`config.mk`:
```
export PLATFORM = ihp-sg13g2
export DESIGN_NAME = mr_job_sequencer
export DESIGN_NICKNAME = d
export VERILOG_FILES = /design/src/rtl/mr_ctrl_pkg.sv /design/src/rtl/mr_watchdog.sv /design/src/rtl/mr_job_sequencer.sv
export SDC_FILE = /design/constraint.sdc
export NUM_CORES = 1
export LEC_CHECK = 0
export ABC_AREA = 1
export BUFFER_PORTS_ARGS = -buffer_cell sg13g2_buf_2
export CAP_MARGIN = 40
export CORE_MARGIN = 24
export CORE_UTILIZATION = 57
export DETAILED_ROUTE_END_ITERATION = 8
export MAX_ROUTING_LAYER = Metal4
export PLACE_DENSITY = 0.83
export SETUP_SLACK_MARGIN = 0.2
export SLEW_MARGIN = 20
export SYNTH_ARGS = -nofsm -noshare
export SYNTH_HDL_FRONTEND = slang
export SYNTH_SLANG_ARGS = --single-unit
```
`constraint.sdc`:
```
create_clock -name clk -period 2.1 [get_ports clk]
set_input_delay 0.21 -clock clk [delete_from_list [all_inputs] [get_ports clk]]
set_output_delay 0.21 -clock clk [all_outputs]
set_load 0.02 [all_outputs]
```
`src/rtl/mr_ctrl_pkg.sv`:
```
// Shared definitions for the map/reduce job controller.
//   state_e     : controller state encoding (also exported on o_state)
//   ERR_*       : error codes reported on o_err_code
//   clogb2      : ceiling log2 helper for sizing counters
package mr_ctrl_pkg;

    typedef enum logic [2:0] {
        ST_IDLE   = 3'd0,
        ST_CLEAR  = 3'd1,
        ST_MAP    = 3'd2,
        ST_DRAIN  = 3'd3,
        ST_REDUCE = 3'd4,
        ST_DONE   = 3'd5,
        ST_ERROR  = 3'd6
    } state_e;

    localparam logic [1:0] ERR_NONE     = 2'd0;
    localparam logic [1:0] ERR_ZERO_LEN = 2'd1;
    localparam logic [1:0] ERR_OVERRUN  = 2'd2;
    localparam logic [1:0] ERR_TIMEOUT  = 2'd3;

    function automatic int clogb2(input int value);
        int result;
        int v;
        result = 0;
        v      = value - 1;
        while (v > 0) begin
            result = result + 1;
            v      = v >> 1;
        end
        return result;
    endfunction

endpackage

```
`src/rtl/mr_watchdog.sv`:
```
// Stall watchdog for the job controller.
//   clk, rst_n : clock, asynchronous active-low reset
//   i_reload   : forces the count back to 0 next cycle (progress seen)
//   i_enable   : counting allowed; when low the count is held at 0
//   i_limit    : stall limit in cycles, 0 disables expiry
//   o_expire   : limit reached this cycle (combinational from count)
// Expiry fires while the count equals limit-1, i.e. exactly i_limit cycles
// after the cycle that requested the last reload.
module mr_watchdog
    import mr_ctrl_pkg::*;
#(
    parameter int TIMEOUT_WIDTH = 16
) (
    input  logic                     clk,
    input  logic                     rst_n,
    input  logic                     i_reload,
    input  logic                     i_enable,
    input  logic [TIMEOUT_WIDTH-1:0] i_limit,
    output logic                     o_expire
);

    logic [TIMEOUT_WIDTH-1:0] count_q;
    logic [TIMEOUT_WIDTH-1:0] count_d;

    always_comb begin
        count_d = count_q;
        if (i_reload || !i_enable) begin
            count_d = '0;
        end else begin
            count_d = count_q + 1'b1;
        end
    end

    // A reload in the same cycle means progress was made, so it suppresses expiry.
    assign o_expire = i_enable && !i_reload && (i_limit != '0) &&
                      (count_q == (i_limit - 1'b1));

    always_ff @(posedge clk or negedge rst_n) begin
        if (!rst_n) begin
            count_q <= '0;
        end else begin
            count_q <= count_d;
        end
    end

endmodule

```
`src/rtl/mr_job_sequencer.sv`:
```
// Job controller for one map/reduce pass over streamed points.
//   i_start/i_abort            : host job control (one-cycle pulses)
//   i_num_pts_expected/i_timeout : job length and stall limit, latched on start
//   i_num_pts, i_fifo_empty, i_mapper_busy, i_reduce_done : datapath status
//   o_res/o_map                : converter count clear / count enable
//   o_reduce_start             : one-cycle reduce kick
//   o_busy/o_done/o_error/o_err_code : host status
//   o_state                    : current state for debug
//   o_cycles                   : cycles spent in MAP+DRAIN+REDUCE
// All outputs are flops loaded from the next-state value, so no input has a
// combinational path to any output.
module mr_job_sequencer
    import mr_ctrl_pkg::*;
#(
    parameter int NUM_MAPPERS   = 4,
    parameter int TIMEOUT_WIDTH = 16,
    parameter int CYCLE_WIDTH   = 32
) (
    input  logic                     clk,
    input  logic                     reset_n,
    input  logic                     i_start,
    input  logic                     i_abort,
    input  logic [63:0]              i_num_pts_expected,
    input  logic [TIMEOUT_WIDTH-1:0] i_timeout,
    input  logic [63:0]              i_num_pts,
    input  logic                     i_fifo_empty,
    input  logic [NUM_MAPPERS-1:0]   i_mapper_busy,
    input  logic                     i_reduce_done,
    output logic                     o_res,
    output logic                     o_map,
    output logic                     o_reduce_start,
    output logic                     o_busy,
    output logic                     o_done,
    output logic                     o_error,
    output logic [1:0]               o_err_code,
    output logic [2:0]               o_state,
    output logic [CYCLE_WIDTH-1:0]   o_cycles
);

    state_e                   state_q, state_d;
    logic [1:0]               err_code_q, err_code_d;
    logic [63:0]              expected_q, expected_d;
    logic [TIMEOUT_WIDTH-1:0] timeout_q, timeout_d;
    logic [CYCLE_WIDTH-1:0]   cycles_q, cycles_d;
    logic [63:0]              prev_pts_q;
    logic                     res_q, map_q, busy_q, done_q, error_q, reduce_start_q;

    logic watched;
    logic pts_changed;
    logic pts_eq;
    logic pts_over;
    logic drain_ok;
    logic wd_reload;
    logic wd_expire;

    assign watched     = (state_q == ST_MAP) || (state_q == ST_DRAIN) || (state_q == ST_REDUCE);
    assign pts_changed = (i_num_pts != prev_pts_q);
    assign pts_eq      = (i_num_pts == expected_q);
    assign pts_over    = (i_num_pts > expected_q);
    assign drain_ok    = i_fifo_empty && (i_mapper_busy == '0);

    // Reload on every condition that enters a watched state (CLEAR->MAP,
    // MAP->DRAIN, DRAIN->REDUCE) and on point-count progress in MAP. Built from
    // the raw conditions rather than state_d so expiry cannot loop back on itself.
    assign wd_reload = !watched ||
                       ((state_q == ST_MAP) && (pts_changed || pts_eq)) ||
                       ((state_q == ST_DRAIN) && drain_ok);

    mr_watchdog #(
        .TIMEOUT_WIDTH (TIMEOUT_WIDTH)
    ) u_watchdog (
        .clk      (clk),
        .rst_n    (reset_n),
        .i_reload (wd_reload),
        .i_enable (watched),
        .i_limit  (timeout_q),
        .o_expire (wd_expire)
    );

    always_comb begin
        state_d    = state_q;
        err_code_d = err_code_q;
        expected_d = expected_q;
        timeout_d  = timeout_q;
        cycles_d   = cycles_q;

        if (watched && (cycles_q != '1)) begin
            cycles_d = cycles_q + 1'b1;
        end

        if (i_abort) begin
            state_d = ST_IDLE;
        end else begin
            case (state_q)
                ST_IDLE, ST_ERROR: begin
                    if (i_start) begin
                        expected_d = i_num_pts_expected;
                        timeout_d  = i_timeout;
                        cycles_d   = '0;
                        if (i_num_pts_expected == '0) begin
                            state_d    = ST_ERROR;
                            err_code_d = ERR_ZERO_LEN;
                        end else begin
                            state_d = ST_CLEAR;
                        end
                    end
                end
                ST_CLEAR: state_d = ST_MAP;
                ST_MAP: begin
                    if (pts_eq) begin
                        state_d = ST_DRAIN;
                    end else if (pts_over) begin
                        state_d    = ST_ERROR;
                        err_code_d = ERR_OVERRUN;
                    end else if (wd_expire) begin
                        state_d    = ST_ERROR;
                        err_code_d = ERR_TIMEOUT;
                    end
                end
                ST_DRAIN: begin
                    if (drain_ok) begin
                        state_d = ST_REDUCE;
                    end else if (wd_expire) begin
                        state_d    = ST_ERROR;
                        err_code_d = ERR_TIMEOUT;
                    end
                end
                ST_REDUCE: begin
                    if (i_reduce_done) begin
                        state_d = ST_DONE;
                    end else if (wd_expire) begin
                        state_d    = ST_ERROR;
                        err_code_d = ERR_TIMEOUT;
                    end
                end
                ST_DONE: state_d = ST_IDLE;
                default: state_d = ST_IDLE;
            endcase
        end

        // The code is only meaningful while sitting in ERROR.
        if (state_d != ST_ERROR) begin
            err_code_d = ERR_NONE;
        end
    end

    always_ff @(posedge clk or negedge reset_n) begin
        if (!reset_n) begin
            state_q        <= ST_IDLE;
            err_code_q     <= ERR_NONE;
            expected_q     <= '0;
            timeout_q      <= '0;
            cycles_q       <= '0;
            prev_pts_q     <= '0;
            res_q          <= 1'b0;
            map_q          <= 1'b0;
            busy_q         <= 1'b0;
            done_q         <= 1'b0;
            error_q        <= 1'b0;
            reduce_start_q <= 1'b0;
        end else begin
            state_q        <= state_d;
            err_code_q     <= err_code_d;
            expected_q     <= expected_d;
            timeout_q      <= timeout_d;
            cycles_q       <= cycles_d;
            prev_pts_q     <= i_num_pts;
            res_q          <= (state_d == ST_CLEAR);
            map_q          <= (state_d == ST_MAP);
            busy_q         <= (state_d == ST_MAP) || (state_d == ST_DRAIN) || (state_d == ST_REDUCE);
            done_q         <= (state_d == ST_DONE);
            error_q        <= (state_d == ST_ERROR);
            reduce_start_q <= (state_d == ST_REDUCE) && (state_q != ST_REDUCE);
        end
    end

    assign o_res          = res_q;
    assign o_map          = map_q;
    assign o_busy         = busy_q;
    assign o_done         = done_q;
    assign o_error        = error_q;
    assign o_reduce_start = reduce_start_q;
    assign o_err_code     = err_code_q;
    assign o_state        = state_q;
    assign o_cycles       = cycles_q;

endmodule

```
`ihp-sg13g2_excerpts/config.mk`:
```
# From ihp-sg13g2/config.mk (excerpt)
# The design's config.mk overrides what is set with ?=.
export DONT_USE_CELLS += \
sg13g2_lgcp_1 \
sg13g2_sighold \
sg13g2_slgcp_1 \
sg13g2_dfrbp_2
export MIN_ROUTING_LAYER    ?= Metal2
export MAX_ROUTING_LAYER    ?= Metal5
```
`ihp-sg13g2_excerpts/tech.lef`:
```
# From ihp-sg13g2/lef/sg13g2_tech.lef (excerpt)
LAYER Metal2
  TYPE ROUTING ;
  DIRECTION VERTICAL ;
  PITCH 0.48 ;
  WIDTH 0.20 ;
END Metal2
LAYER Metal3
  TYPE ROUTING ;
  DIRECTION HORIZONTAL ;
  PITCH 0.42 ;
  WIDTH 0.20 ;
END Metal3
LAYER Metal4
  TYPE ROUTING ;
  DIRECTION VERTICAL ;
  PITCH 0.48 ;
  WIDTH 0.20 ;
END Metal4
LAYER Metal5
  TYPE ROUTING ;
  DIRECTION HORIZONTAL ;
  PITCH 0.42 ;
  WIDTH 0.20 ;
END Metal5
# From ihp-sg13g2/lef/sg13g2_stdcell.lef (excerpt)
SITE CoreSite
  CLASS CORE ;
  SIZE 0.48 BY 3.78 ;
END CoreSite
```
`ihp-sg13g2_excerpts/setRC.tcl`:
```
# From ihp-sg13g2/setRC.tcl (excerpt)
# Resistance in kohm and capacitance in pF, per um of wire. Final timing uses extracted values instead.
set_layer_rc -layer Metal2 -resistance 2.53519E-03 -capacitance 1.69121E-04
set_layer_rc -layer Metal3 -resistance 1.54329E-03 -capacitance 1.82832E-04
set_layer_rc -layer Metal4 -resistance 6.31424E-04 -capacitance 1.66454E-04
set_layer_rc -layer Metal5 -resistance 6.84051E-04 -capacitance 8.57431E-05
set_wire_rc -signal -resistance 2.07259E-03 -capacitance 1.73072E-04
set_wire_rc -clock -resistance 2.48603E-03 -capacitance 1.44812E-04
```
`ihp-sg13g2_excerpts/cells.lib`:
```
/* Parts of the Liberty data used for synthesis and timing (excerpt, values as in the source).
   Cells: for some kinds of gate, the type with the most total area after synthesis (run 1). Some
   cells of the worst setup path after layout (run 1) are included. Some of that path's arcs have
   their delay table, with only the index points near the path's slews and loads. Of an arc's
   conditions, only those that set its delay on the path are kept. Further tables are examples, with
   their first few index points only. Everything else is left out. */
/* ihp-sg13g2/lib/sg13g2_stdcell_typ_1p20V_25C.lib */
library (sg13g2_stdcell_typ_1p20V_25C) {
  delay_model : table_lookup;
  capacitive_load_unit (1,pf);
  leakage_power_unit : "1pW";
  time_unit : "1ns";
  voltage_unit : "1V";
  nom_temperature : 25;
  nom_voltage : 1.2;
  operating_conditions (sg13g2_stdcell_typ_1p20V_25C) {
    process : 1;
    temperature : 25;
    voltage : 1.2;
  }
  lu_table_template (TIMING_DELAY_7x7ds1) {
    variable_1 : input_net_transition;
    variable_2 : total_output_net_capacitance;
  }
  power_lut_template (passive_POWER_7x1ds1) {
    variable_1 : input_transition_time;
  }
  cell (sg13g2_dfrbpq_1) {
    area : 48.9888;
    cell_leakage_power : 510.516;
    pin (Q) {
      direction : "output";
      function : "IQ";
      max_capacitance : 0.3;
      timing () {
        related_pin : "CLK";
        timing_sense : non_unate;
        timing_type : rising_edge;
        cell_fall (TIMING_DELAY_7x7ds1) {
          index_1 ("0.0186, 0.0966, 0.174");
          index_2 ("0.001, 0.0234, 0.039");
          values ( \
            "0.154285, 0.209118, 0.243731", \
            "0.191894, 0.246853, 0.281603", \
            "0.217177, 0.272107, 0.306819" \
          );
        }
      }
    }
    pin (CLK) {
      direction : "input";
      capacitance : 0.00276968;
      internal_power () {
        rise_power (passive_POWER_7x1ds1) {
          index_1 ("0.0186, 0.0966, 0.174");
          values ( \
            "0.0110468, 0.0106605, 0.0106869" \
          );
        }
      }
    }
    pin (D) {
      direction : "input";
      capacitance : 0.00141962;
    }
    pin (RESET_B) {
      direction : "input";
      capacitance : 0.00508666;
    }
    ff (IQ,IQN) {
      clear : "RESET_B'";
      clocked_on : "CLK";
      next_state : "D";
    }
  }
  cell (sg13g2_inv_1) {
    area : 5.4432;
    cell_leakage_power : 63.0032;
    pin (Y) {
      direction : "output";
      function : "!(A)";
      max_capacitance : 0.3;
    }
    pin (A) {
      direction : "input";
      capacitance : 0.00286745;
    }
  }
  cell (sg13g2_inv_2) {
    area : 7.2576;
    pin (Y) {
      direction : "output";
      function : "!(A)";
      max_capacitance : 0.6;
      timing () {
        related_pin : "A";
        timing_sense : negative_unate;
        timing_type : combinational;
        cell_rise (TIMING_DELAY_7x7ds1) {
          index_1 ("0.0186, 0.0966, 0.174");
          index_2 ("0.001, 0.0468");
          values ( \
            "0.0178818, 0.0843021", \
            "0.0336635, 0.126716", \
            "0.0413265, 0.160105" \
          );
        }
      }
    }
    pin (A) {
      direction : "input";
      capacitance : 0.00567488;
    }
  }
  cell (sg13g2_nand2_1) {
    area : 7.2576;
    cell_leakage_power : 81.2456;
    pin (Y) {
      direction : "output";
      function : "!(A*B)";
      max_capacitance : 0.3;
    }
    pin (A) {
      direction : "input";
      capacitance : 0.00288593;
    }
    pin (B) {
      direction : "input";
      capacitance : 0.00297812;
    }
  }
  cell (sg13g2_nand3_1) {
    area : 9.072;
    pin (Y) {
      direction : "output";
      function : "!(A*B*C)";
      max_capacitance : 0.3;
      timing () {
        related_pin : "C";
        timing_sense : negative_unate;
        timing_type : combinational;
        cell_fall (TIMING_DELAY_7x7ds1) {
          index_1 ("0.0186, 0.0966, 0.174");
          index_2 ("0.001, 0.0234, 0.039");
          values ( \
            "0.0571511, 0.192513, 0.285443", \
            "0.0828929, 0.223763, 0.317191", \
            "0.099889, 0.250183, 0.344842" \
          );
        }
      }
    }
    pin (A) {
      direction : "input";
      capacitance : 0.00287977;
    }
    pin (B) {
      direction : "input";
      capacitance : 0.00300949;
    }
    pin (C) {
      direction : "input";
      capacitance : 0.00297917;
    }
  }
  cell (sg13g2_nor2_1) {
    area : 7.2576;
    cell_leakage_power : 82.9235;
    pin (Y) {
      direction : "output";
      function : "!(A+B)";
      max_capacitance : 0.3;
    }
    pin (A) {
      direction : "input";
      capacitance : 0.00304068;
    }
    pin (B) {
      direction : "input";
      capacitance : 0.00291906;
    }
  }
  cell (sg13g2_nor2b_1) {
    area : 9.072;
    pin (Y) {
      direction : "output";
      function : "!(A+!B_N)";
      max_capacitance : 0.3;
      timing () {
        related_pin : "A";
        timing_sense : negative_unate;
        timing_type : combinational;
        cell_rise (TIMING_DELAY_7x7ds1) {
          index_1 ("0.0966, 0.174");
          index_2 ("0.001, 0.0234");
          values ( \
            "0.0582541, 0.20336", \
            "0.0706163, 0.236802" \
          );
        }
      }
    }
    pin (A) {
      direction : "input";
      capacitance : 0.00292348;
    }
    pin (B_N) {
      direction : "input";
      capacitance : 0.00226593;
    }
  }
  cell (sg13g2_nor3_2) {
    area : 16.3296;
    pin (Y) {
      direction : "output";
      function : "!(A+B+C)";
      max_capacitance : 0.6;
      timing () {
        related_pin : "C";
        timing_sense : negative_unate;
        timing_type : combinational;
        cell_rise (TIMING_DELAY_7x7ds1) {
          index_1 ("0.0966, 0.174");
          index_2 ("0.001, 0.0468");
          values ( \
            "0.0695274, 0.282839", \
            "0.0837911, 0.313448" \
          );
        }
      }
    }
    pin (A) {
      direction : "input";
      capacitance : 0.00575969;
    }
    pin (B) {
      direction : "input";
      capacitance : 0.0057518;
    }
    pin (C) {
      direction : "input";
      capacitance : 0.00557185;
    }
  }
  cell (sg13g2_o21ai_1) {
    area : 9.072;
    cell_leakage_power : 126.64;
    pin (Y) {
      direction : "output";
      function : "!((A1+A2)*B1)";
      max_capacitance : 0.3;
    }
    pin (A1) {
      direction : "input";
      capacitance : 0.00337155;
    }
    pin (A2) {
      direction : "input";
      capacitance : 0.0033406;
    }
    pin (B1) {
      direction : "input";
      capacitance : 0.00320963;
    }
  }
  cell (sg13g2_xnor2_1) {
    area : 14.5152;
    pin (Y) {
      direction : "output";
      function : "!(A^B)";
      max_capacitance : 0.3;
      timing () {
        related_pin : "B";
        timing_sense : positive_unate;
        timing_type : combinational;
        when : "A";
        cell_rise (TIMING_DELAY_7x7ds1) {
          index_1 ("0.0186, 0.0966");
          index_2 ("0.001, 0.0234, 0.039");
          values ( \
            "0.0680719, 0.134896, 0.177704", \
            "0.100331, 0.168662, 0.211868" \
          );
        }
      }
    }
    pin (A) {
      direction : "input";
      capacitance : 0.00562179;
    }
    pin (B) {
      direction : "input";
      capacitance : 0.00508831;
    }
  }
}
```
Cells and area after synthesis (run 1), for the excerpt's cell types
{"lib_cell": "dfrbpq_1", "count": 203, "area_um2": 9944.7}
{"lib_cell": "nand2_1", "count": 262, "area_um2": 1901.5}
{"lib_cell": "inv_1", "count": 189, "area_um2": 1028.8}
{"lib_cell": "nor2_1", "count": 142, "area_um2": 1030.6}
{"lib_cell": "o21ai_1", "count": 100, "area_um2": 907.2}
{"lib_cell": "xnor2_1", "count": 30, "area_um2": 435.5}
{"lib_cell": "nand3_1", "count": 47, "area_um2": 426.4}
{"lib_cell": "nor2b_1", "count": 34, "area_um2": 308.4}
{"lib_cell": "nor3_2", "count": 4, "area_um2": 65.3}
{"lib_cell": "inv_2", "count": 1, "area_um2": 7.3}
{"lib_cell": "other types (23)", "count": 279, "area_um2": 2990.7}
{"lib_cell": "all cells", "count": 1291, "area_um2": 19046.3}

Cell delays on the worst setup path of the routed design (run 1)
Extracted parasitics: loads include the wires, and delays are computed at the effective capacitance, not at the whole load.
{"block": "layout_path_start", "path_kind": "register -> register", "launch_clk_at_ns": 0.2970}
{"lib_cell": "dfrbpq_1", "arc": "CLK to Q", "edges": "rise to fall", "wire_delay_in_ns": 0.0000, "in_slew_ns": 0.0256, "fanout": 2, "output_load_pF": 0.0128, "arc_delay_ns": 0.1865, "out_arrival_ns": 0.4835}
{"lib_cell": "inv_2", "arc": "A to Y", "edges": "fall to rise", "wire_delay_in_ns": 0.0001, "in_slew_ns": 0.0476, "fanout": 5, "output_load_pF": 0.0256, "arc_delay_ns": 0.0646, "out_arrival_ns": 0.5482}
{"lib_cell": "nand4_1", "arc": "B to Y", "edges": "rise to fall", "wire_delay_in_ns": 0.0002, "in_slew_ns": 0.0624, "fanout": 2, "output_load_pF": 0.0122, "arc_delay_ns": 0.1766, "out_arrival_ns": 0.7250}
{"lib_cell": "nor3_2", "arc": "C to Y", "edges": "fall to rise", "wire_delay_in_ns": 0.0002, "in_slew_ns": 0.1663, "fanout": 3, "output_load_pF": 0.0124, "arc_delay_ns": 0.1393, "out_arrival_ns": 0.8645}
{"lib_cell": "nand3_1", "arc": "C to Y", "edges": "rise to fall", "wire_delay_in_ns": 0.0001, "in_slew_ns": 0.1278, "fanout": 3, "output_load_pF": 0.0165, "arc_delay_ns": 0.1899, "out_arrival_ns": 1.0545}
{"lib_cell": "nor2_2", "arc": "B to Y", "edges": "fall to rise", "wire_delay_in_ns": 0.0002, "in_slew_ns": 0.1593, "fanout": 2, "output_load_pF": 0.0113, "arc_delay_ns": 0.1043, "out_arrival_ns": 1.1591}
{"lib_cell": "nand3_1", "arc": "A to Y", "edges": "rise to fall", "wire_delay_in_ns": 0.0000, "in_slew_ns": 0.0843, "fanout": 3, "output_load_pF": 0.0141, "arc_delay_ns": 0.1506, "out_arrival_ns": 1.3097}
{"lib_cell": "nand2_1", "arc": "B to Y", "edges": "fall to rise", "wire_delay_in_ns": 0.0002, "in_slew_ns": 0.1411, "fanout": 2, "output_load_pF": 0.0109, "arc_delay_ns": 0.1013, "out_arrival_ns": 1.4112}
{"lib_cell": "xnor2_1", "arc": "B to Y", "edges": "rise to rise", "wire_delay_in_ns": 0.0001, "in_slew_ns": 0.0764, "fanout": 1, "output_load_pF": 0.0054, "arc_delay_ns": 0.1054, "out_arrival_ns": 1.5168}
{"lib_cell": "nand3_1", "arc": "B to Y", "edges": "rise to fall", "wire_delay_in_ns": 0.0001, "in_slew_ns": 0.0810, "fanout": 2, "output_load_pF": 0.0091, "arc_delay_ns": 0.1252, "out_arrival_ns": 1.6421}
{"lib_cell": "inv_1", "arc": "A to Y", "edges": "fall to rise", "wire_delay_in_ns": 0.0001, "in_slew_ns": 0.0995, "fanout": 1, "output_load_pF": 0.0042, "arc_delay_ns": 0.0529, "out_arrival_ns": 1.6951}
{"lib_cell": "nand3_1", "arc": "C to Y", "edges": "rise to fall", "wire_delay_in_ns": 0.0000, "in_slew_ns": 0.0404, "fanout": 1, "output_load_pF": 0.0070, "arc_delay_ns": 0.1007, "out_arrival_ns": 1.7958}
{"lib_cell": "nor2b_2", "arc": "A to Y", "edges": "fall to rise", "wire_delay_in_ns": 0.0001, "in_slew_ns": 0.0867, "fanout": 1, "output_load_pF": 0.0067, "arc_delay_ns": 0.0673, "out_arrival_ns": 1.8632}
{"lib_cell": "nor2b_2", "arc": "A to Y", "edges": "rise to fall", "wire_delay_in_ns": 0.0001, "in_slew_ns": 0.0565, "fanout": 1, "output_load_pF": 0.0069, "arc_delay_ns": 0.0384, "out_arrival_ns": 1.9016}
{"lib_cell": "nor3_2", "arc": "B to Y", "edges": "fall to rise", "wire_delay_in_ns": 0.0001, "in_slew_ns": 0.0298, "fanout": 3, "output_load_pF": 0.0116, "arc_delay_ns": 0.1157, "out_arrival_ns": 2.0174}
{"lib_cell": "nand3_1", "arc": "B to Y", "edges": "rise to fall", "wire_delay_in_ns": 0.0001, "in_slew_ns": 0.1065, "fanout": 3, "output_load_pF": 0.0117, "arc_delay_ns": 0.1511, "out_arrival_ns": 2.1686}
{"lib_cell": "nor2b_1", "arc": "A to Y", "edges": "fall to rise", "wire_delay_in_ns": 0.0001, "in_slew_ns": 0.1221, "fanout": 1, "output_load_pF": 0.0046, "arc_delay_ns": 0.0867, "out_arrival_ns": 2.2554}
{"block": "layout_capture", "arrival_ns": 2.2554, "required_ns": 2.2704, "slack_ns": 0.0150}

==> flow_summary_export.csv, run 1 <==
group,metric,value,unit
run_status,status,"complete, no violations",
logic_synthesis,synthMuxAreaShare,2.19,%
clock_tree,cts.reportedPaths.clkPinSlew,30,ps
die,die_y,231,um
timing,relSlewSlack,88.9,%
logic_synthesis,syn-mean-instance-area,14.8,sq um
critical_path,timing.rr.start,"timeout_q[2]",
critical_path,cp.arrival,2260,ps
logic_synthesis,ys_seq_area_share,52.2,%
detailed_routing,first_pass_iters,5,
timing,fin_hold_ws,25.1,ps
timing,rsz0062_at_grt,"yes",
clock_tree,htree_levels,2,
finish,synthToLayoutAreaGrowth,22.7,%
critical_path,worstSetupPathType,"flip-flop to flip-flop",
global_routing,grt_pass1_wl,65.4,mm
timing,drv_fanout,0,
logic_synthesis,synth_area_leaders,"dfrbpq_1 52%, nand2_1 10%, nor2_1 5.4%, inv_1 5.4%, o21ai_1 4.8%",
global_routing,antenna_found_initial,0,
detailed_routing,via_per_inst,5.95,
detailed_routing,num_vias,9649,
timing,timing.final.crit_share,99.3,%
global_routing,grt_pass1_vias,9606,
timing,setup_viol,0,
die,rows,47,
logic_synthesis,synth_comb_area_leader,"simple AND/OR/NAND/NOR gates",
power_and_ir_drop,finalPower,12.9,mW
logic_synthesis,yosys.area.top_type,"dfrbpq_1",
detailed_routing,wire_per_inst,27.1,um
logic_synthesis,synth_seq_cells,203,
timing,worstMarginPinSlew,280,ps
placement,place.gp.congestion,0.686,
logic_synthesis,yosysWarnings,1,
power_and_ir_drop,ir_worst_vdd,14.2,mV
die,die_x,231,um
finish,fin_area,23400,sq um
critical_path,r2r-end,"o_err_code[1]",
detailed_routing,drt_wl_total,44.0,mm
clock_tree,cts_tree,"done",
placement,dp_cells,1548,
finish,drive_gt1_share,18.8,%
logic_synthesis,synth_compound_area_share,8.93,%
placement,dpl_worst_slack,-56.4,ps
global_routing,grt-ovfl-total,0,
critical_path,cp-end-kind,"flip-flop",
die,core,32400,sq um
timing,skew,6.37,ps
finish,final_core_util,72.1,%
die,nWellTaps,0,
detailed_routing,drc,0,
clock_tree,clock_sinks,203,
finish,instances_no_fill,1621,
flow_run,max_cap_viol_count,0,
hold_path,hold_path_class,"primary input to flip-flop",
timing,fmax,480,MHz
timing,post-route-min-period,2090,ps
logic_synthesis,syn_area,19000,sq um
clock_tree,cts_max_path_buffers,3,
detailed_routing,drt_iter0_drc,523,
critical_path,cp-startpoint,"timeout_q[2]",
placement,dpl_cell_area,21300,sq um
global_routing,grt_max_degree,9,
logic_synthesis,synth-xor-area-share,3.66,%
critical_path,worstRegToRegCells,16,
critical_path,reg2reg_slack,10,ps
power_and_ir_drop,leakagePower,728,nW
detailed_routing,ant_nets,0,
clock_tree,root_buffer,"buf_8",
die,fp.dieArea,53300,sq um
timing,setup_tns,0,ps
clock_tree,cts_buffers,31,
placement,port_buffers,196,
timing,fin_ws,15.0,ps
critical_path,worstPathRequired,2270,ps
timing,slew_viol_final,0,
timing,hold_violations,0,
global_routing,grt_usage,14.4,%
critical_path,critPathMaxFanout,5,
hold_path,holdCritStartpoint,"i_num_pts[53]",
hold_path,hold_path_end,"prev_pts_q[53]",
logic_synthesis,synth_top_area_share,52.2,%
finish,nets,1774,
placement,dpl.hpwl,35.1,mm
hold_path,hold_depth,1,
logic_synthesis,syn_inst,1291,
logic_synthesis,synth_simple_gate_area_share,26.7,%
power_and_ir_drop,powerDensity,551,nW/um^2
logic_synthesis,synth_cell_type_count,33,
critical_path,start_kind,"flip-flop",
logic_synthesis,synth_nets,1445,
die,io_pins,197,
finish,diodes,0,
clock_tree,clock_latency,300,ps
die,start_util,58.8,%
[layout make-up]
type / count / area [sq um]
Clock buffer: 34 / 1430
Fill cell: 1465 / 9040
Inverter: 190 / 1040
Multi-Input combinational cell: 876 / 8090
Sequential cell: 203 / 9950
Timing Repair Buffer: 318 / 2850
[sequential cells by signal, indices dropped and copies added (netlist names)]
name                count
o_error                 1
o_busy                  1
o_map                   1
prev_pts_q             64
o_err_code              2
expected_q             64
timeout_q              16
o_cycles               32
u_watchdog.count_q     16
o_reduce_start          1
o_res                   1
o_done                  1
o_state                 3
[per-layer routing]
| layer | routed length [um] | up-vias | GRT usage, % |
|---|---|---|---|
| Metal1 | - | 4979 | - |
| Metal2 | 23400 | 4397 | 26.1 |
| Metal3 | 18900 | 273 | 16.3 |
| Metal4 | 1620 | 0 | 0.137 |
| Metal5 | 0 | - | - |
[cells by family (layout without fill, tap and decap cells)]
logic type      count (synthesis)  in the layout
simple gates                  627            627
buf+inv                       212            542
flops                         203            203
compound gates                178            178
xor+xnor                       48             48
mux                            23             23
[cells in the mapped netlist]
master / count
a21o_1: 1
a21oi_1: 39
a21oi_2: 1
a221oi_1: 3
a22oi_1: 34
and2_1: 5
and3_1: 1
and4_1: 1
buf_1: 21
buf_2: 1
dfrbpq_1: 203
inv_1: 189
inv_2: 1
mux2_1: 23
nand2_1: 262
nand2_2: 4
nand2b_1: 28
nand2b_2: 1
nand3_1: 47
nand3b_1: 5
nand4_1: 10
nor2_1: 142
nor2_2: 1
nor2b_1: 34
nor2b_2: 3
nor3_1: 61
nor3_2: 4
nor4_1: 16
o21ai_1: 100
or2_1: 1
or4_1: 1
xnor2_1: 30
xor2_1: 18
[cell usage in the layout (no fill, tap or decap), types with 37 or more instances in the layout]
cell type,n
a21oi_1,37
buf_1,95
buf_2,204
dfrbpq_1,199
inv_1,186
nand2_1,243
nand3_1,47
nor2_1,126
nor3_1,59
o21ai_1,100
[where the power goes]
part / switching, mW / internal (mW) / total [mW]
Combinational: 1.65 / 1.19 / 2.84
Sequential: 0.369 / 6.38 / 6.75
Clock: 1.12 / 2.17 / 3.29
[worst max-delay path by stage]
stage | end | slack, ps | cells after the start
floorplan | o_err_code[0] | 240 | 14
global placement | o_err_code[1] | 30 | 18
detailed placement | o_err_code[1] | -60 | 18
CTS | o_err_code[1] | 30 | 14
global route | o_res | -170 | 16
finish | o_err_code[1] | 10 | 16
[worst max-delay path, cell delays in order, from the launching register on]
cell and delay, ps:
dfrbpq_1 190, inv_2 60, nand4_1 180, nor3_2 140, nand3_1 190, nor2_2 100
nand3_1 150, nand2_1 100, xnor2_1 110, nand3_1 130, inv_1 50, nand3_1 100
nor2b_2 70, nor2b_2 40, nor3_2 120, nand3_1 150, nor2b_1 90
[what timing repair did]
item | 4_1_cts | 5_1_grt
hold buffers | 4 | 15
endpoints found under the setup margin | 21 | 37
gates resized for setup | 22 | 34
setup buffers | 10 | 10
pin swaps | 17 | 19
endpoints found under the hold margin | 4 | 15
Note: power is estimated with default switching activity, not from simulation.
==> run 2, diff against run 1 <==
--- a/config.mk
+++ b/config.mk
@@ -11,6 +11,7 @@
 export CORE_MARGIN = 24
 export CORE_UTILIZATION = 57
 export DETAILED_ROUTE_END_ITERATION = 8
+export GPL_ROUTABILITY_DRIVEN = 0
 export MAX_ROUTING_LAYER = Metal4
 export PLACE_DENSITY = 0.83
 export SETUP_SLACK_MARGIN = 0.2
==> constraint.sdc (replaced) <==
create_clock -name clk -period 2.1 [get_ports clk]
set_input_delay 0.315 -clock clk [delete_from_list [all_inputs] [get_ports clk]]
set_output_delay 0.315 -clock clk [all_outputs]
set_load 0.02 [all_outputs]
==> run 2 against run 1 <==
Effect of this change:
- the run now ends with setup timing unresolved
- final area down 0.53%
- largest power group unchanged
- sequential power about the same
- largest cell class unchanged
- setup slack worse by 17 ps
- critical path type unchanged
- clock skew up 1.9 ps
==> flow_summary_export.csv, run 2 (same netlist as run 1, synthesis figures left out) <==
group,metric,value,unit
finish,drive_gt1_share,19.6,%
die,die_y,231,um
finish,nets,1772,
die,rows,47,
timing,skew,8.23,ps
finish,nFillCells,1469,
flow_run,max_cap_viol_count,0,
global_routing,antenna_found_initial,0,
detailed_routing,via_per_inst,6.04,
clock_tree,clock_sinks,203,
clock_tree,cts_max_path_buffers,3,
finish,diodes,0,
detailed_routing,first_pass_iters,5,
critical_path,cp.arrival,2270,ps
detailed_routing,wl_metal4,2.57,mm
die,io_pins,197,
global_routing,grt_pass1_vias,9702,
clock_tree,clock_latency,300,ps
global_routing,grt_max_degree,9,
critical_path,cp-startpoint,"timeout_q[1]",
hold_path,hold_path_class,"primary input to flip-flop",
detailed_routing,route.metal3.wl,18.7,mm
timing,timing.final.crit_share,100,%
timing,fin_hold_ws,118,ps
detailed_routing,num_vias,9779,
timing,slew_viol_final,0,
clock_tree,cts_tree,"done",
critical_path,worstPathRequired,2270,ps
timing,hold_violations,0,
critical_path,reg2reg_slack,-2,ps
timing,post-route-min-period,2100,ps
run_status,violations,"setup timing",
global_routing,grt_usage,14.7,%
critical_path,timing.rr.start,"timeout_q[1]",
critical_path,r2r-end,"o_err_code[0]",
finish,synthToLayoutAreaGrowth,22.0,%
finish,mostFrequentLayoutCell,"nand2_1",
die,die_x,231,um
timing,setup_viol,1,
power_and_ir_drop,finalPower,12.9,mW
detailed_routing,wire_per_inst,27.4,um
die,core,32400,sq um
critical_path,worstSetupPathType,"flip-flop to flip-flop",
die,nWellTaps,0,
power_and_ir_drop,powerDensity,556,nW/um^2
detailed_routing,drt_iter0_drc,616,
clock_tree,cts.reportedPaths.clkPinSlew,30,ps
placement,port_buffers,196,
hold_path,hold_path_end,"prev_pts_q[30]",
timing,fin_ws,-2.12,ps
finish,multiInputGateArea,8120,sq um
detailed_routing,ant_nets,0,
timing,worstMarginPinSlew,312,ps
timing,drv_fanout,0,
run_status,status,"finished, violations left",
detailed_routing,wl_metal2,23.0,mm
hold_path,hold_depth,1,
global_routing,grt-ovfl-total,0,
die,start_util,58.8,%
timing,relSlewSlack,87.5,%
critical_path,cp-end-kind,"flip-flop",
timing,fmax,476,MHz
clock_tree,cts_buffers,31,
placement,dpl.hpwl,35.7,mm
power_and_ir_drop,leakagePower,731,nW
critical_path,start_kind,"flip-flop",
clock_tree,root_buffer,"buf_8",
detailed_routing,drt_wl_total,44.3,mm
critical_path,worstRegToRegCells,14,
global_routing,grt_pass1_wl,66.9,mm
power_and_ir_drop,ir_worst_vdd,8.85,mV
timing,rsz0062_at_grt,"yes",
die,fp.dieArea,53300,sq um
hold_path,holdCritStartpoint,"i_num_pts[30]",
detailed_routing,drc,0,
critical_path,critPathMaxFanout,4,
finish,final_cell_mix,"240 x nand2_1, 210 x buf_2, 200 x dfrbpq_1",
finish,seqCellArea,9950,sq um
clock_tree,htree_levels,2,
finish,final_core_util,71.7,%
[run 2: changes by cell type in the layout (fill, tap and decap cells not counted), moves of 2 or more]
| cell | before | now |
|---|---|---|
| nor3_2 | 6 | 10 |
| nand2_2 | 23 | 26 |
| nor2_2 | 17 | 15 |
| buf_2 | 204 | 210 |
| nor2_1 | 126 | 128 |
| buf_1 | 95 | 105 |
| dlygate4sd3_1 | 19 | 0 |
| nand2_1 | 243 | 240 |
| nor3_1 | 59 | 55 |
[run 2: worst max path at each step]
stage,to,slack [ps],cells past startpoint
finish,o_err_code[0],-2,14
global route,o_err_code[0],-170,14
CTS,o_err_code[0],130,16
detailed placement,o_err_code[0],-80,18
global placement,o_err_code[1],-10,14
floorplan,o_err_code[0],240,14
[run 2: timing repair]
| action | in CTS | in global routing |
|---|---|---|
| endpoints found under the setup margin | 22 | 34 |
| resized for setup | 29 | 35 |
| setup buffers | 18 | 9 |
| pin swaps | 13 | 10 |
| hold buffers | 0 | 0 |
[run 2: metal layers]
layer | track usage (%) | share of wire [%] | vias up
Metal3 | 16.2 | 42 | 351
Metal5 | - | 0 | -
Metal4 | 0.507 | 5.8 | 0
Metal2 | 26.9 | 52 | 4426
Metal1 | - | - | 5002
[run 2: critical path, cell delays in order, from the launching register on]
cell and delay [ps]:
dfrbpq_2 180, nor2_2 80, nand4_1 150, nor3_2 140
nand4_1 190, nor3_2 170, nand3_1 190, nand2_2 90
xnor2_1 120, nor2b_2 160, nor2b_2 120, nor2b_2 40
nor3_2 120, nand3_1 150, nor2b_1 80
[run 2: area by class of cell]
cell class	count	area share (%)
clock buffer	34	6.17
inverter	190	4.49
multi-input combinational	876	35.0
sequential	203	42.8
timing repair buffer	316	11.6
[run 2: power breakdown]
group	switching [mW]	internal (mW)
clock	1.12	2.17
sequential	0.375	6.38
combinational	1.67	1.20
total	3.16	9.75
[run 2: metrics by stage]
stage | setup WS [ps] | std cells | instance area, sq um | TNS, ps
detailed placement | -80.6 | 1558 | 21400 | -318
floorplan | 235 | 1291 | 19000 | 0
global route | -171 | 1619 | 23200 | -1060
global placement | -14.1 | 1558 | 21400 | -28.1
finish | -2.12 | 1619 | 23200 | -2.12
CTS | 131 | 1610 | 23000 | 0
==> run 3, diff against run 2 <==
--- a/config.mk
+++ b/config.mk
@@ -9,11 +9,12 @@
 export BUFFER_PORTS_ARGS = -buffer_cell sg13g2_buf_2
 export CAP_MARGIN = 40
 export CORE_MARGIN = 24
-export CORE_UTILIZATION = 57
+export CORE_UTILIZATION = 58
+export CTS_BUF_LIST = sg13g2_buf_4
 export DETAILED_ROUTE_END_ITERATION = 8
 export GPL_ROUTABILITY_DRIVEN = 0
 export MAX_ROUTING_LAYER = Metal4
-export PLACE_DENSITY = 0.83
+export PLACE_DENSITY = 0.84
 export SETUP_SLACK_MARGIN = 0.2
 export SLEW_MARGIN = 20
 export SYNTH_ARGS = -nofsm -noshare
==> run 3 against run 2 <==
Effect of this change:
- the flow still finishes with violations (setup timing)
- sequential cell count is the same
- clock skew increased by 13 ps
- sequential power is 0.6% lower
- via count is 0.54% lower
- final cell count increased by 3.9%
- global-route usage down 0.065 points
- clock power fell by 45%
- power down 11%
- critical path depth grew 9
- largest cell class unchanged
==> flow_summary_export.csv, run 3 (same netlist as run 1, synthesis figures left out) <==
group,metric,value,unit
timing,relSlewSlack,87.1,%
detailed_routing,via_per_inst,5.78,
detailed_routing,drt_iter0_drc,546,
placement,port_buffers,196,
global_routing,antenna_found_initial,0,
global_routing,grt_pass1_vias,9622,
timing,skew,21.6,ps
critical_path,critPathMaxFanout,3,
clock_tree,root_buffer,"buf_4",
global_routing,grt_usage,14.6,%
critical_path,start_kind,"flip-flop",
clock_tree,cts.reportedPaths.clkPinSlew,50,ps
power_and_ir_drop,ir_worst_vdd,10.5,mV
die,die_x,229,um
power_and_ir_drop,leakagePower,704,nW
critical_path,worstSetupPathType,"flip-flop to flip-flop",
finish,drive_gt1_share,20.4,%
clock_tree,htree_levels,3,
timing,setup_tns,-14.9,ps
critical_path,cp-end-kind,"flip-flop",
timing,hold_violations,0,
detailed_routing,wl_metal2,23.0,mm
timing,slew_viol_final,0,
clock_tree,clock_latency,370,ps
die,start_util,59.2,%
global_routing,grt-ovfl-total,0,
detailed_routing,first_pass_iters,5,
detailed_routing,drc,0,
clock_tree,clock_sinks,203,
clock_tree,cts_buffers,44,
finish,nFillCells,1527,
detailed_routing,route.metal3.wl,18.5,mm
flow_run,max_cap_viol_count,0,
critical_path,cp.arrival,2350,ps
die,die_y,229,um
detailed_routing,drt_wl_total,43.4,mm
global_routing,grt_pass1_wl,63.9,mm
timing,fin_ws,-14.7,ps
die,nWellTaps,0,
timing,rsz0062_at_grt,"yes",
clock_tree,cts_tree,"done",
timing,drv_fanout,0,
placement,dpl.hpwl,35.4,mm
die,core,32100,sq um
timing,timing.final.crit_share,101,%
global_routing,grt_max_degree,9,
detailed_routing,num_vias,9726,
detailed_routing,wire_per_inst,25.8,um
run_status,violations,"setup timing",
detailed_routing,wl_metal4,1.87,mm
finish,nets,1812,
finish,synthToLayoutAreaGrowth,20.1,%
timing,fmax,473,MHz
die,io_pins,197,
finish,mostFrequentLayoutCell,"nand2_1",
timing,post-route-min-period,2110,ps
timing,setup_viol,2,
placement,dp_cells,1557,
die,fp.dieArea,52500,sq um
finish,final_cell_mix,"249 x nand2_1, 216 x buf_2, 196 x inv_1",
clock_tree,cts_max_path_buffers,3,
critical_path,worstPathRequired,2340,ps
finish,instances_no_fill,1682,
finish,diodes,0,
hold_path,hold_path_class,"primary input to flip-flop",
detailed_routing,ant_nets,0,
timing,worstMarginPinSlew,324,ps
die,rows,47,
run_status,status,"finished, violations left",
power_and_ir_drop,powerDensity,503,nW/um^2
[run 3: cell types whose count changed in the layout (fill, tap and decap cells not counted), sizes merged]
cell         delta
buf            +34
dlygate4sd3     +8
inv            +21
[run 3: worst max-delay path: stages (launching register included)]
cell and delay, ps:
dfrbpq_2 200, nor2_2 70, buf_1 100, buf_1 80
nand2_1 70, nand2_1 60, nand2_1 50, nand2b_1 40
nand2_1 50, nor2_1 60, nand2_1 50, nor2_1 60
nand2_1 70, nor2_2 90, nand2_1 70, nor2b_1 70
nand3_1 110, nor2b_1 90, nand3_1 120, nor2b_2 80
nor2b_2 40, nor3_2 110, nand3_1 170, nor2b_1 80
[run 3: path summary, 6_finish.rpt]
kind                                       start               endpoint  slack, ps  cells after the start
min reg2reg                u_watchdog.count_q[0]  u_watchdog.count_q[0]        280                      1
max                                 timeout_q[0]          o_err_code[0]        -10                     23
min                                i_num_pts[34]         prev_pts_q[34]         50                      1
max in group asynchronous                reset_n         prev_pts_q[30]       1220                      4
max reg2reg                         timeout_q[0]          o_err_code[0]        -10                     23
min in group asynchronous                reset_n          timeout_q[11]        350                      2
[run 3: per-layer routing]
metal	share of wire [%]	vias to the layer above	GRT usage [%]
Metal3	43	279	16.4
Metal1	-	5076	-
Metal4	4.3	0	0.495
Metal2	53	4371	26.5
Metal5	0	-	-
[run 3: through the flow]
stage | power (mW) | hold slack, ps | instance area [sq um] | worst slack (ps) | util, %
detailed placement | 9.44 | 297 | 21400 | -136 | 66.4
floorplan | 8.54 | 273 | 19000 | 235 | -
CTS | 11.3 | 19.5 | 22400 | 21.2 | 69.7
global route | 12.0 | 2.92 | 22900 | -199 | 71.2
global placement | 9.31 | 287 | 21400 | -26.0 | 66.4
finish | 11.5 | 50.5 | 22900 | -14.7 | 71.2
[run 3: repair_timing]
action                                  CTS  global route
setup buffers                            20            27
gates resized for setup                  22            42
hold buffers                              0             8
pin swaps                                16            23
hold endpoints to repair                  0             8
endpoints found under the setup margin   24            44
[run 3: cell type report]
type	instances	area (sq um)	area share [%]
clock buffers	49	711	3.11
clock inverters	21	129	0.563
inverters	190	1050	4.61
multi-input cells	876	8070	35.3
flip-flops and latches	203	9960	43.5
repair buffers	343	2950	12.9
[run 3: report_power, final]
group          internal (mW)  switching [mW]
Sequential              6.36           0.357
Combinational           1.26            1.70
Clock                  0.894           0.926
